## src/rtl/word_packer_256.sv

```systemverilog
// ---------------------------------------------------------------------------
// word_packer_256
//
// Packs a stream of 16-bit words into 256-bit bus words for the variable-size
// word FIFO downstream. Up to 16 input words are gathered into one bus word.
// The packed word is written out in a single FIFO write when:
//   - all 16 slots are filled,
//   - the source marks the end of a burst with in_last, or
//   - the input has been idle for TIMEOUT cycles while a partial word is held.
// The FIFO full flag is honoured: a pending write waits, with all outputs
// held, until full drops.
//
// Parameters:
//   TIMEOUT   idle cycles with a partial word before a forced flush; 0 = off
//
// Ports:
//   clk        in   1    clock, rising edge
//   reset_p    in   1    asynchronous active-high reset
//   in_data    in   16   input word
//   in_valid   in   1    in_data is valid
//   in_last    in   1    word ends a burst (qualified by in_valid)
//   in_ready   out  1    packer accepts a word this cycle
//   data_o     out  256  packed word, word k at bits [k*16+15:k*16]
//   size_o     out  4    number of valid words on data_o, 0 encodes 16
//   data_we    out  1    write data_o/size_o into the FIFO this cycle
//   full       in   1    FIFO full, blocks data_we
//   flush_cnt  out  16   completed writes, wraps modulo 2^16
// ---------------------------------------------------------------------------
module word_packer_256 #(
    parameter int TIMEOUT = 32
) (
    input  logic         clk,
    input  logic         reset_p,
    input  logic [15:0]  in_data,
    input  logic         in_valid,
    input  logic         in_last,
    output logic         in_ready,
    output logic [255:0] data_o,
    output logic [3:0]   size_o,
    output logic         data_we,
    input  logic         full,
    output logic [15:0]  flush_cnt
);

    typedef enum logic {
        ST_COLLECT = 1'b0,
        ST_FLUSH   = 1'b1
    } state_t;

    // idle_cnt value at which the forced flush fires; unused when TIMEOUT=0.
    localparam logic [15:0] IDLE_LIMIT = (TIMEOUT > 0) ? 16'(TIMEOUT - 1) : 16'd0;
    localparam bit          TIMEOUT_EN = (TIMEOUT > 0);

    state_t      state_q, state_d;
    logic [4:0]  word_idx_q, word_idx_d;
    logic [15:0] idle_cnt_q, idle_cnt_d;
    logic [15:0] flush_cnt_q, flush_cnt_d;

    logic accept;
    logic last_slot;
    logic timeout_hit;

    // in_ready is forced low while reset is held, not only after the flops
    // settle, so no word can be handshaked during reset.
    assign in_ready    = (state_q == ST_COLLECT) && !reset_p;
    assign accept      = in_valid && in_ready;
    assign data_we     = (state_q == ST_FLUSH) && !full;
    assign last_slot   = (word_idx_q == 5'd15);
    assign timeout_hit = TIMEOUT_EN && (word_idx_q != 5'd0) && !accept
                         && (idle_cnt_q == IDLE_LIMIT);

    assign size_o    = word_idx_q[3:0];
    assign flush_cnt = flush_cnt_q;

    // -----------------------------------------------------------------------
    // State register
    // -----------------------------------------------------------------------
    always_ff @(posedge clk or posedge reset_p) begin
        if (reset_p) begin
            state_q     <= ST_COLLECT;
            word_idx_q  <= 5'd0;
            idle_cnt_q  <= 16'd0;
            flush_cnt_q <= 16'd0;
        end else begin
            state_q     <= state_d;
            word_idx_q  <= word_idx_d;
            idle_cnt_q  <= idle_cnt_d;
            flush_cnt_q <= flush_cnt_d;
        end
    end

    // -----------------------------------------------------------------------
    // Next-state logic
    // -----------------------------------------------------------------------
    always_comb begin
        state_d     = state_q;
        word_idx_d  = word_idx_q;
        idle_cnt_d  = idle_cnt_q;
        flush_cnt_d = flush_cnt_q;

        case (state_q)
            ST_COLLECT: begin
                if (accept) begin
                    word_idx_d = word_idx_q + 5'd1;
                    idle_cnt_d = 16'd0;
                    // The 16th word and in_last both end the bus word; when they
                    // coincide this is still a single transition, hence one write.
                    if (last_slot || in_last) begin
                        state_d = ST_FLUSH;
                    end
                end else if (word_idx_q != 5'd0) begin
                    if (timeout_hit) begin
                        state_d = ST_FLUSH;
                    end
                    if (idle_cnt_q != 16'hFFFF) begin
                        idle_cnt_d = idle_cnt_q + 16'd1;
                    end
                end else begin
                    // Nothing buffered: idle time is meaningless, keep it at 0.
                    idle_cnt_d = 16'd0;
                end
            end

            ST_FLUSH: begin
                idle_cnt_d = 16'd0;
                if (data_we) begin
                    state_d     = ST_COLLECT;
                    word_idx_d  = 5'd0;
                    flush_cnt_d = flush_cnt_q + 16'd1;
                end
            end

            default: begin
                state_d = ST_COLLECT;
            end
        endcase
    end

    // -----------------------------------------------------------------------
    // Slot registers. Each slot is cleared when the write completes, so slots
    // above size_o always read back as zero on data_o.
    // -----------------------------------------------------------------------
    genvar gi;
    generate
        for (gi = 0; gi < 16; gi++) begin : g_slot
            logic [15:0] slot_q;
            logic        wr_en;

            // word_idx never exceeds 15 in COLLECT, so the low 4 bits select
            // the slot directly.
            assign wr_en = accept && (word_idx_q[3:0] == 4'(gi));

            always_ff @(posedge clk or posedge reset_p) begin
                if (reset_p) begin
                    slot_q <= 16'd0;
                end else if (data_we) begin
                    slot_q <= 16'd0;
                end else if (wr_en) begin
                    slot_q <= in_data;
                end
            end

            assign data_o[gi*16 +: 16] = slot_q;
        end
    endgenerate

endmodule

```

## config.mk

```make
export PLATFORM = asap7
export DESIGN_NAME = word_packer_256
export DESIGN_NICKNAME = d
export VERILOG_FILES = /design/src/rtl/word_packer_256.sv
export SDC_FILE = /design/constraint.sdc
export NUM_CORES = 1
export LEC_CHECK = 0
export ABC_AREA = 1
export BUFFER_PORTS_ARGS = -buffer_cell BUFx4_ASAP7_75t_R
export CAP_MARGIN = 10
export CELL_PAD_IN_SITES_DETAIL_PLACEMENT = 1
export CELL_PAD_IN_SITES_GLOBAL_PLACEMENT = 2
export CORE_ASPECT_RATIO = 1.75
export CORE_MARGIN = 2.5
export CORE_UTILIZATION = 38
export CORNER = TC
export CTS_CLUSTER_SIZE = 12
export DETAILED_ROUTE_END_ITERATION = 7
export MAX_ROUTING_LAYER = M5
export PLACE_DENSITY = 0.86
export SETUP_SLACK_MARGIN = 30.0
export SLEW_MARGIN = 20
export SYNTH_ARGS = -nofsm -noshare
export SYNTH_HDL_FRONTEND = slang
export SYNTH_SLANG_ARGS = --single-unit
```

## constraint.sdc

```tcl
# times in ps, capacitances in fF
create_clock -name clk -period 720 [get_ports clk]
set_input_delay 108 -clock clk [delete_from_list [all_inputs] [get_ports clk]]
set_output_delay 108 -clock clk [all_outputs]
set_load 3 [all_outputs]
```

## asap7_excerpts/config.mk

```make
# From asap7/config.mk (excerpt)
# A value set with ?= is a default, which the design's own settings replace.
export DONT_USE_CELLS          = *x1p*_ASAP7* *xp*_ASAP7*
export DONT_USE_CELLS          += SDF* ICG*
export IO_PLACER_H             ?= M4
export IO_PLACER_V             ?= M5
export PLACE_DENSITY ?= 0.60
export MIN_ROUTING_LAYER       ?= M2
export MIN_CLK_ROUTING_LAYER   ?= M4
export MAX_ROUTING_LAYER       ?= M7
```

## asap7_excerpts/tech.lef

```lef
# From asap7/lef/asap7_tech_1x_201209.lef (excerpt)
LAYER M1
  TYPE ROUTING ;
  DIRECTION VERTICAL ;
  PITCH 0.036 ;
  WIDTH 0.018 ;
END M1
LAYER M2
  TYPE ROUTING ;
  DIRECTION HORIZONTAL ;
  WIDTH 0.018 ;
  PITCH 0.045 0.036 ;
END M2
LAYER M3
  TYPE ROUTING ;
  DIRECTION VERTICAL ;
  PITCH 0.036 ;
  WIDTH 0.018 ;
END M3
LAYER M4
  TYPE ROUTING ;
  DIRECTION HORIZONTAL ;
  PITCH 0.048 ;
  WIDTH 0.024 ;
END M4
LAYER M5
  TYPE ROUTING ;
  DIRECTION VERTICAL ;
  PITCH 0.048 ;
  WIDTH 0.024 ;
END M5
LAYER M6
  TYPE ROUTING ;
  DIRECTION HORIZONTAL ;
  PITCH 0.064 ;
  WIDTH 0.032 ;
END M6
LAYER M7
  TYPE ROUTING ;
  DIRECTION VERTICAL ;
  PITCH 0.064 ;
  WIDTH 0.032 ;
  TYPE ROUTING ;
  DIRECTION VERTICAL ;
END M7
# From asap7/lef/asap7sc7p5t_28_R_1x_220121a.lef (excerpt)
SITE asap7sc7p5t
  CLASS CORE ;
  SIZE 0.054 BY 0.270 ;
END asap7sc7p5t
```

## asap7_excerpts/setRC.tcl

```tcl
# From asap7/setRC.tcl (excerpt)
# Resistance in kohm and capacitance in fF, per um of wire. Final timing uses extracted values instead.
set_layer_rc -layer M2 -resistance 4.62311E-02 -capacitance 1.84542E-01
set_layer_rc -layer M3 -resistance 3.63251E-02 -capacitance 1.53955E-01
set_layer_rc -layer M4 -resistance 2.03083E-02 -capacitance 1.89434E-01
set_layer_rc -layer M5 -resistance 1.93005E-02 -capacitance 1.71593E-01
set_layer_rc -layer M6 -resistance 1.18619E-02 -capacitance 1.76146E-01
set_layer_rc -layer M7 -resistance 1.25311E-02 -capacitance 1.47030E-01
set_wire_rc -signal -resistance 3.23151E-02 -capacitance 1.73323E-01
set_wire_rc -clock -resistance 5.13971E-02 -capacitance 1.44549E-01
```

## asap7_excerpts/cells.lib

```liberty
/* An excerpt, not the whole library; the values are those that the flow read. Cells: for some kinds
   of gate, the type with the most total area after synthesis. It also covers part of the worst
   setup path after layout. Some of that path's arcs have their delay table, with only the index
   points near the path's slews and loads. Further tables are examples, with their first few index
   points only. All files have the units and conditions of the first. Everything else is left out.
   */
/* asap7/lib/NLDM/asap7sc7p5t_AO_RVT_TT_nldm_211120.lib.gz */
library (asap7sc7p5t_AO_RVT_TT_nldm_211120) {
  delay_model : table_lookup;
  capacitive_load_unit (1,ff);
  leakage_power_unit : "1pW";
  time_unit : "1ps";
  voltage_unit : "1V";
  nom_temperature : 25;
  nom_voltage : 0.7;
  operating_conditions (PVT_0P7V_25C) {
    process : 1;
    temperature : 25;
    voltage : 0.7;
  }
  cell (AO21x1_ASAP7_75t_R) {
    area : 0.08748;
    leakage_power () {
      value : 121.333;
    }
    pin (Y) {
      direction : output;
      function : "(A1 * A2) + (B)";
    }
    pin (A1) {
      direction : input;
      capacitance : 0.556025;
      rise_capacitance : 0.556025;
      fall_capacitance : 0.547479;
    }
    pin (A2) {
      direction : input;
      capacitance : 0.57002;
      rise_capacitance : 0.57002;
      fall_capacitance : 0.56961;
    }
    pin (B) {
      direction : input;
      capacitance : 0.570737;
      rise_capacitance : 0.56451;
      fall_capacitance : 0.570737;
    }
  }
}
/* asap7/lib/NLDM/asap7sc7p5t_INVBUF_RVT_TT_nldm_220122.lib.gz */
library (asap7sc7p5t_INVBUF_RVT_TT_nldm_211120) {
  lu_table_template (delay_template_7x7_x1) {
    variable_1 : input_net_transition;
    variable_2 : total_output_net_capacitance;
  }
  cell (BUFx4_ASAP7_75t_R) {
    area : 0.10206;
    pin (Y) {
      direction : output;
      function : "A";
      timing () {
        related_pin : "A";
        timing_sense : positive_unate;
        timing_type : combinational;
        cell_rise (delay_template_7x7_x1) {
          index_1 ("160, 320");
          index_2 ("2.88, 5.76");
          values ( \
            "59.2667, 63.6185", \
            "76.7032, 81.6944" \
          );
        }
      }
    }
    pin (A) {
      direction : input;
      capacitance : 0.538751;
      rise_capacitance : 0.538751;
      fall_capacitance : 0.538594;
    }
  }
  cell (INVx1_ASAP7_75t_R) {
    area : 0.04374;
    leakage_power () {
      value : 51.1588;
    }
    pin (Y) {
      direction : output;
      function : "!A";
    }
    pin (A) {
      direction : input;
      capacitance : 0.619928;
      rise_capacitance : 0.619928;
      fall_capacitance : 0.619647;
    }
  }
}
/* asap7/lib/NLDM/asap7sc7p5t_OA_RVT_TT_nldm_211120.lib.gz */
library (asap7sc7p5t_OA_RVT_TT_nldm_211120) {
  cell (OAI21x1_ASAP7_75t_R) {
    area : 0.11664;
    leakage_power () {
      value : 140.085;
    }
    pin (Y) {
      direction : output;
      function : "(!A1 * !A2) + (!B)";
    }
    pin (A1) {
      direction : input;
      capacitance : 1.1124;
      rise_capacitance : 1.1124;
      fall_capacitance : 1.09705;
    }
    pin (A2) {
      direction : input;
      capacitance : 0.952497;
      rise_capacitance : 0.952497;
      fall_capacitance : 0.952422;
    }
    pin (B) {
      direction : input;
      capacitance : 1.25069;
      rise_capacitance : 1.24855;
      fall_capacitance : 1.25069;
    }
  }
}
/* asap7/lib/NLDM/asap7sc7p5t_SEQ_RVT_TT_nldm_220123.lib */
library (asap7sc7p5t_SEQ_RVT_TT_nldm_220123) {
  lu_table_template (delay_template_7x7) {
    variable_1 : input_net_transition;
    variable_2 : total_output_net_capacitance;
  }
  power_lut_template (passive_power_template_7x1) {
    variable_1 : input_transition_time;
  }
  cell (DFFASRHQNx1_ASAP7_75t_R) {
    area : 0.37908;
    leakage_power () {
      value : 288.555;
    }
    pin (QN) {
      direction : output;
      function : "IQN";
      timing () {
        related_pin : "CLK";
        timing_sense : non_unate;
        timing_type : rising_edge;
        cell_fall (delay_template_7x7) {
          index_1 ("10, 20, 40");
          index_2 ("1.44, 2.88, 5.76");
          values ( \
            "59.8579, 68.9454, 82.3745", \
            "63.2169, 72.3062, 85.7377", \
            "68.8819, 77.9739, 91.4094" \
          );
        }
      }
    }
    pin (CLK) {
      direction : input;
      capacitance : 0.462899;
      rise_capacitance : 0.462899;
      fall_capacitance : 0.461096;
      internal_power () {
        when : "(!D * !RESETN * !SETN * !QN)";
        rise_power (passive_power_template_7x1) {
          index_1 ("5, 10, 20");
          values ( \
            "0.267014, 0.264108, 0.259228" \
          );
        }
      }
    }
    pin (D) {
      direction : input;
      capacitance : 0.561679;
      rise_capacitance : 0.561679;
      fall_capacitance : 0.558755;
    }
    pin (RESETN) {
      direction : input;
      capacitance : 0.73979;
      rise_capacitance : 0.73979;
      fall_capacitance : 0.737324;
    }
    pin (SETN) {
      direction : input;
      capacitance : 1.07945;
      rise_capacitance : 1.07724;
      fall_capacitance : 1.07945;
    }
    ff (IQN,IQNN) {
      clear : "!SETN";
      clocked_on : "CLK";
      next_state : "!D";
      preset : "!RESETN";
    }
  }
}
/* asap7/lib/NLDM/asap7sc7p5t_SIMPLE_RVT_TT_nldm_211120.lib.gz */
library (asap7sc7p5t_SIMPLE_RVT_TT_nldm_211120) {
  lu_table_template (delay_template_7x7_x1) {
    variable_1 : input_net_transition;
    variable_2 : total_output_net_capacitance;
  }
  cell (NOR2x1_ASAP7_75t_R) {
    area : 0.08748;
    pin (Y) {
      direction : output;
      function : "(!A * !B)";
      timing () {
        related_pin : "A";
        timing_sense : negative_unate;
        timing_type : combinational;
        cell_rise (delay_template_7x7_x1) {
          index_1 ("20, 40, 80, 160");
          index_2 ("5.76, 11.52, 23.04, 46.08");
          values ( \
            "33.688, 56.1423, 100.93, 190.424", \
            "39.1046, 61.6119, 106.296, 196.011", \
            "48.3573, 72.3288, 116.989, 206.751", \
            "61.7229, 90.5384, 138.6, 228.136" \
          );
        }
      }
    }
    pin (A) {
      direction : input;
      capacitance : 1.00136;
      rise_capacitance : 0.963743;
      fall_capacitance : 1.00136;
    }
    pin (B) {
      direction : input;
      capacitance : 1.01718;
      rise_capacitance : 1.01718;
      fall_capacitance : 1.01471;
    }
  }
}
```

## Use of the excerpt's cells after synthesis

Cells by type:

| library cell | count | area of all instances (um2) |
|---|---|---|
| DFFASRHQNx1 | 294 | 111.450 |
| OAI21x1 | 145 | 16.913 |
| INVx1 | 309 | 13.516 |
| AO21x1 | 144 | 12.597 |
| NOR2x1 | 136 | 11.897 |
| other types (28) | 380 | 39.687 |
| all cells | 1408 | 206.059 |

## Worst setup path after layout, arc by arc

Loads are pin plus wire capacitance. Wire resistance can move a delay away from a plain table lookup.

| launch | value |
|---|---|
| kind | register to output |
| launch clock arrival | 96.3 ps |

Arcs:

| library cell | timing arc | transitions | input wire delay (ps) | input transition (ps) | fanout | output load (fF) | cell delay (ps) | output arrival (ps) |
|---|---|---|---|---|---|---|---|---|
| DFFASRHQNx1 | CLK -> QN | rise -> fall | 0.0 | 12.1 | 3 | 3.38 | 71.9 | 168.2 |
| NOR2x1 | A -> Y | fall -> rise | 0.3 | 42.2 | 18 | 19.20 | 89.7 | 258.2 |
| BUFx4 | A -> Y | rise -> rise | 1.9 | 179.0 | 1 | 3.31 | 61.9 | 321.9 |

| at the end point | value |
|---|---|
| arrival | 322.4 ps |
| required time | 612.0 ps |
| slack | 289.6 ps |

==> impl_metrics.py <==
metrics = {
    "run_status": {
        "status": "finished clean",
    },
    "sta": {
        "finClkSkew_ps": 9.01,
        "finalCritPeriodShare_pct": 59.8,
        "hold_violations": 0,
        "setup_viol": 0,
        "min_period_ps": 430,
        "rsz0062_at_grt": "false",
        "tightest_slew_ps": 235,
        "max_freq_mhz": 2320,
        "slew_viol_final": 0,
        "slew_headroom_pct": 26.5,
        "tns_ps": 0,
    },
    "die": {
        "ios": 299,
        "die_area_um2": 809,
        "core_area_um2": 535,
        "initial_core_util_pct": 38.5,
        "rows": 113,
        "die_h_um": 35.8,
        "die_w_um": 22.6,
    },
    "final_layout": {
        "finalInstanceArea_um2": 258,
        "num_antenna_cells": 0,
        "drive_above_1_share_pct": 23.5,
        "syn_to_final_growth_pct": 25.1,
        "nets": 1983,
        "utilization_pct": 48.1,
    },
    "clocking": {
        "cts_setup_buffers": 0,
        "ctsRootBufferMaster": "BUFx8",
        "post_cts_resized": 0,
        "cts.htree.levels": 1,
        "hold_buffers": 0,
        "cts_sinks": 294,
        "clk_pin_slew_ps": 12,
        "clockBufferDepth": 3,
        "cts-buffers-inserted": 28,
        "cts_tree": "built",
        "clk_latency_ps": 96,
    },
    "placement": {
        "gp_congestion": 0.575,
        "dpl-instance-area_um2": 249,
        "port_buffers": 298,
        "hpwl_um": 4380,
    },
    "synth": {
        "synthArstFlopShare_pct": 100,
        "synth_ff_type": "DFFASRHQNx1",
        "synth_top_area_cell": "DFFASRHQNx1",
        "yosysMostFrequentCell": "INVx1",
        "yosys-top-cells-area": "DFFASRHQNx1 (54%), OAI21x1 (8.2%), INVx1 (6.6%), AO21x1 (6.1%), NAND2x1 (5.9%)",
        "synthDistinctLibCells": 33,
        "synth_common_cells": "INVx1 (309), DFFASRHQNx1 (294), OAI21x1 (145)",
        "synth_top_area_share_pct": 54.1,
        "ys_warn_count": 1,
        "synth_area_um2": 206,
        "ys_ff_latch": 294,
        "syn_avg_cell_area_um2": 0.146,
        "syn_inst": 1408,
        "yosysSeqAreaShare_pct": 54.1,
    },
    "critical_path": {
        "setup.worst_path.start": "state_q",
        "worst_ep_required_time_ps": 612,
        "critPathSlowestCell": "NOR2x1",
        "r2r-start": "state_q",
        "critPathLaunchType": "flop",
        "cp_cell_sequence": "NOR2x1 -> BUFx4",
        "worst-setup-path-type": "flop to output port",
        "worstPathArrival_ps": 322,
        "critPathMaxStageDelay_ps": 90,
        "path_max_fanout": 18,
        "endpoint_kind": "output port",
    },
    "drt": {
        "drc": 0,
        "wire_per_inst_um": 2.61,
        "via_per_inst": 6.21,
        "drt_iter0_drc": 259,
        "vias": 13596,
        "ant_nets": 0,
        "wirelength_um": 5700,
        "dr.pass1.iters": 4,
    },
    "grt": {
        "grt_max_degree": 96,
        "grt_pass1_wl_um": 8350,
        "grt_remaining_overflow": 0,
        "grt_use_total_pct": 10.9,
        "first_global_vias": 13012,
    },
    "pwr": {
        "pwr-share-seq_pct": 33.3,
        "switching_share_pct": 40.0,
        "pwr-share-comb_pct": 45.3,
        "powerDensity_nw_per_um2": 8010,
        "finalPower_w": 0.00206,
        "peakVddDrop_v": 0.00277,
        "leakage_nw": 197,
        "switching_power_w": 0.000827,
        "clockPowerShare_pct": 21.4,
        "p_int_w": 0.00124,
    },
    "job": {
        "maxCapViolCount": 0,
    },
    "worst_hold_path": {
        "hold_path.class": "input pin to async pin",
    },
}
## critical path: cells and delay by family, from the launching register on
kind	cells	cell delay, ps
simple gates	1	90
flops	1	72
buf+inv	1	62
## layout by cell type (no fill, tap or decap), types with 4 or more instances in the layout
cell / count
INVx1: 309
BUFx4: 298
DFFASRHQNx1: 294
TIEHIx1: 294
OAI21x1: 145
AO21x1: 143
NAND2x1: 138
NOR2x1: 136
AND2x2: 31
BUFx16f: 26
XOR2x2: 20
NAND2x2: 18
AND3x1: 17
AO21x2: 15
INVx2: 14
INVx3: 7
AOI21x1: 7
BUFx3: 7
NOR2x2: 6
NAND3x1: 4
NOR3x1: 4
OR3x1: 4
## worst paths after layout
check	endpoint	slack, ps	cells past startpoint
hold reg to reg	g_slot[9].slot_q[10]	56	1
max in group asynchronous	flush_cnt[14]	427	5
setup reg to reg	g_slot[10].slot_q[9]	303	8
hold / removal	g_slot[3].slot_q[11]	30	2
setup / recovery	data_we	290	2
min in group clk	g_slot[9].slot_q[10]	56	1
## layout make-up
| class | count | area, µm² |
|---|---|---|
| Clock buffer | 29 | 8.86 |
| Sequential cell | 294 | 111 |
| Multi-Input combinational cell | 703 | 70.5 |
| Tap cell | 226 | 6.59 |
| Timing Repair Buffer | 310 | 32.4 |
| Clock inverter | 1 | 0.102 |
| Tie cell | 294 | 12.9 |
| Fill cell | 3522 | 278 |
| Inverter | 331 | 15.0 |
## flip-flops by register name, indices dropped and copies added, names as in the netlist
register,flops
state_q,1
flush_cnt,16
g_slot.slot_q,256
idle_cnt_q,16
word_idx_q,5
## metal layers
metal,vias up,track usage (%),routed length [µm],part of all wire [%]
M6,0,-,0,0
M2,7766,17.5,2060,36
M4,162,3.84,622,11
M5,0,1.40,159,2.8
M3,690,17.8,2870,50
M1,4978,-,-,-
M7,-,-,0,0
## kinds of logic (layout without fill, tap and decap cells)
| logic type | count (synthesis) | after routing | share of synthesized area, % |
|---|---|---|---|
| AOI/OAI and AO/OA | 312 | 312 | 15.5 |
| xor gates and xnor gates | 23 | 23 | 1.79 |
| buffers and inverters | 410 | 671 | 11.7 |
| DFF | 294 | 294 | 54.1 |
| other | 1 | 294 | 0.0212 |
| and+or+nand+nor | 368 | 368 | 16.9 |
## power groups by stage
stage / logic [W] / clock network [W] / registers, W
final: 0.000935 / 0.000442 / 0.000687
after global routing: 0.000990 / 0.000465 / 0.000696
after CTS: 0.000953 / 0.000449 / 0.000688
after detailed placement: 0.000950 / 0 / 0.000696
after global placement: 0.000938 / 0 / 0.000693
after floorplan: 0.000657 / 0 / 0.000679
## metrics by stage
step                worst slack, ps  instances  hold slack, ps
finish                          290       2188            29.9
global route                    271       2188            24.6
CTS                             278       2186            25.6
detailed placement              240       2156            56.9
global placement                250       2154            56.6
floorplan                       158       1701            54.8
(Power assumes the default switching activity.)
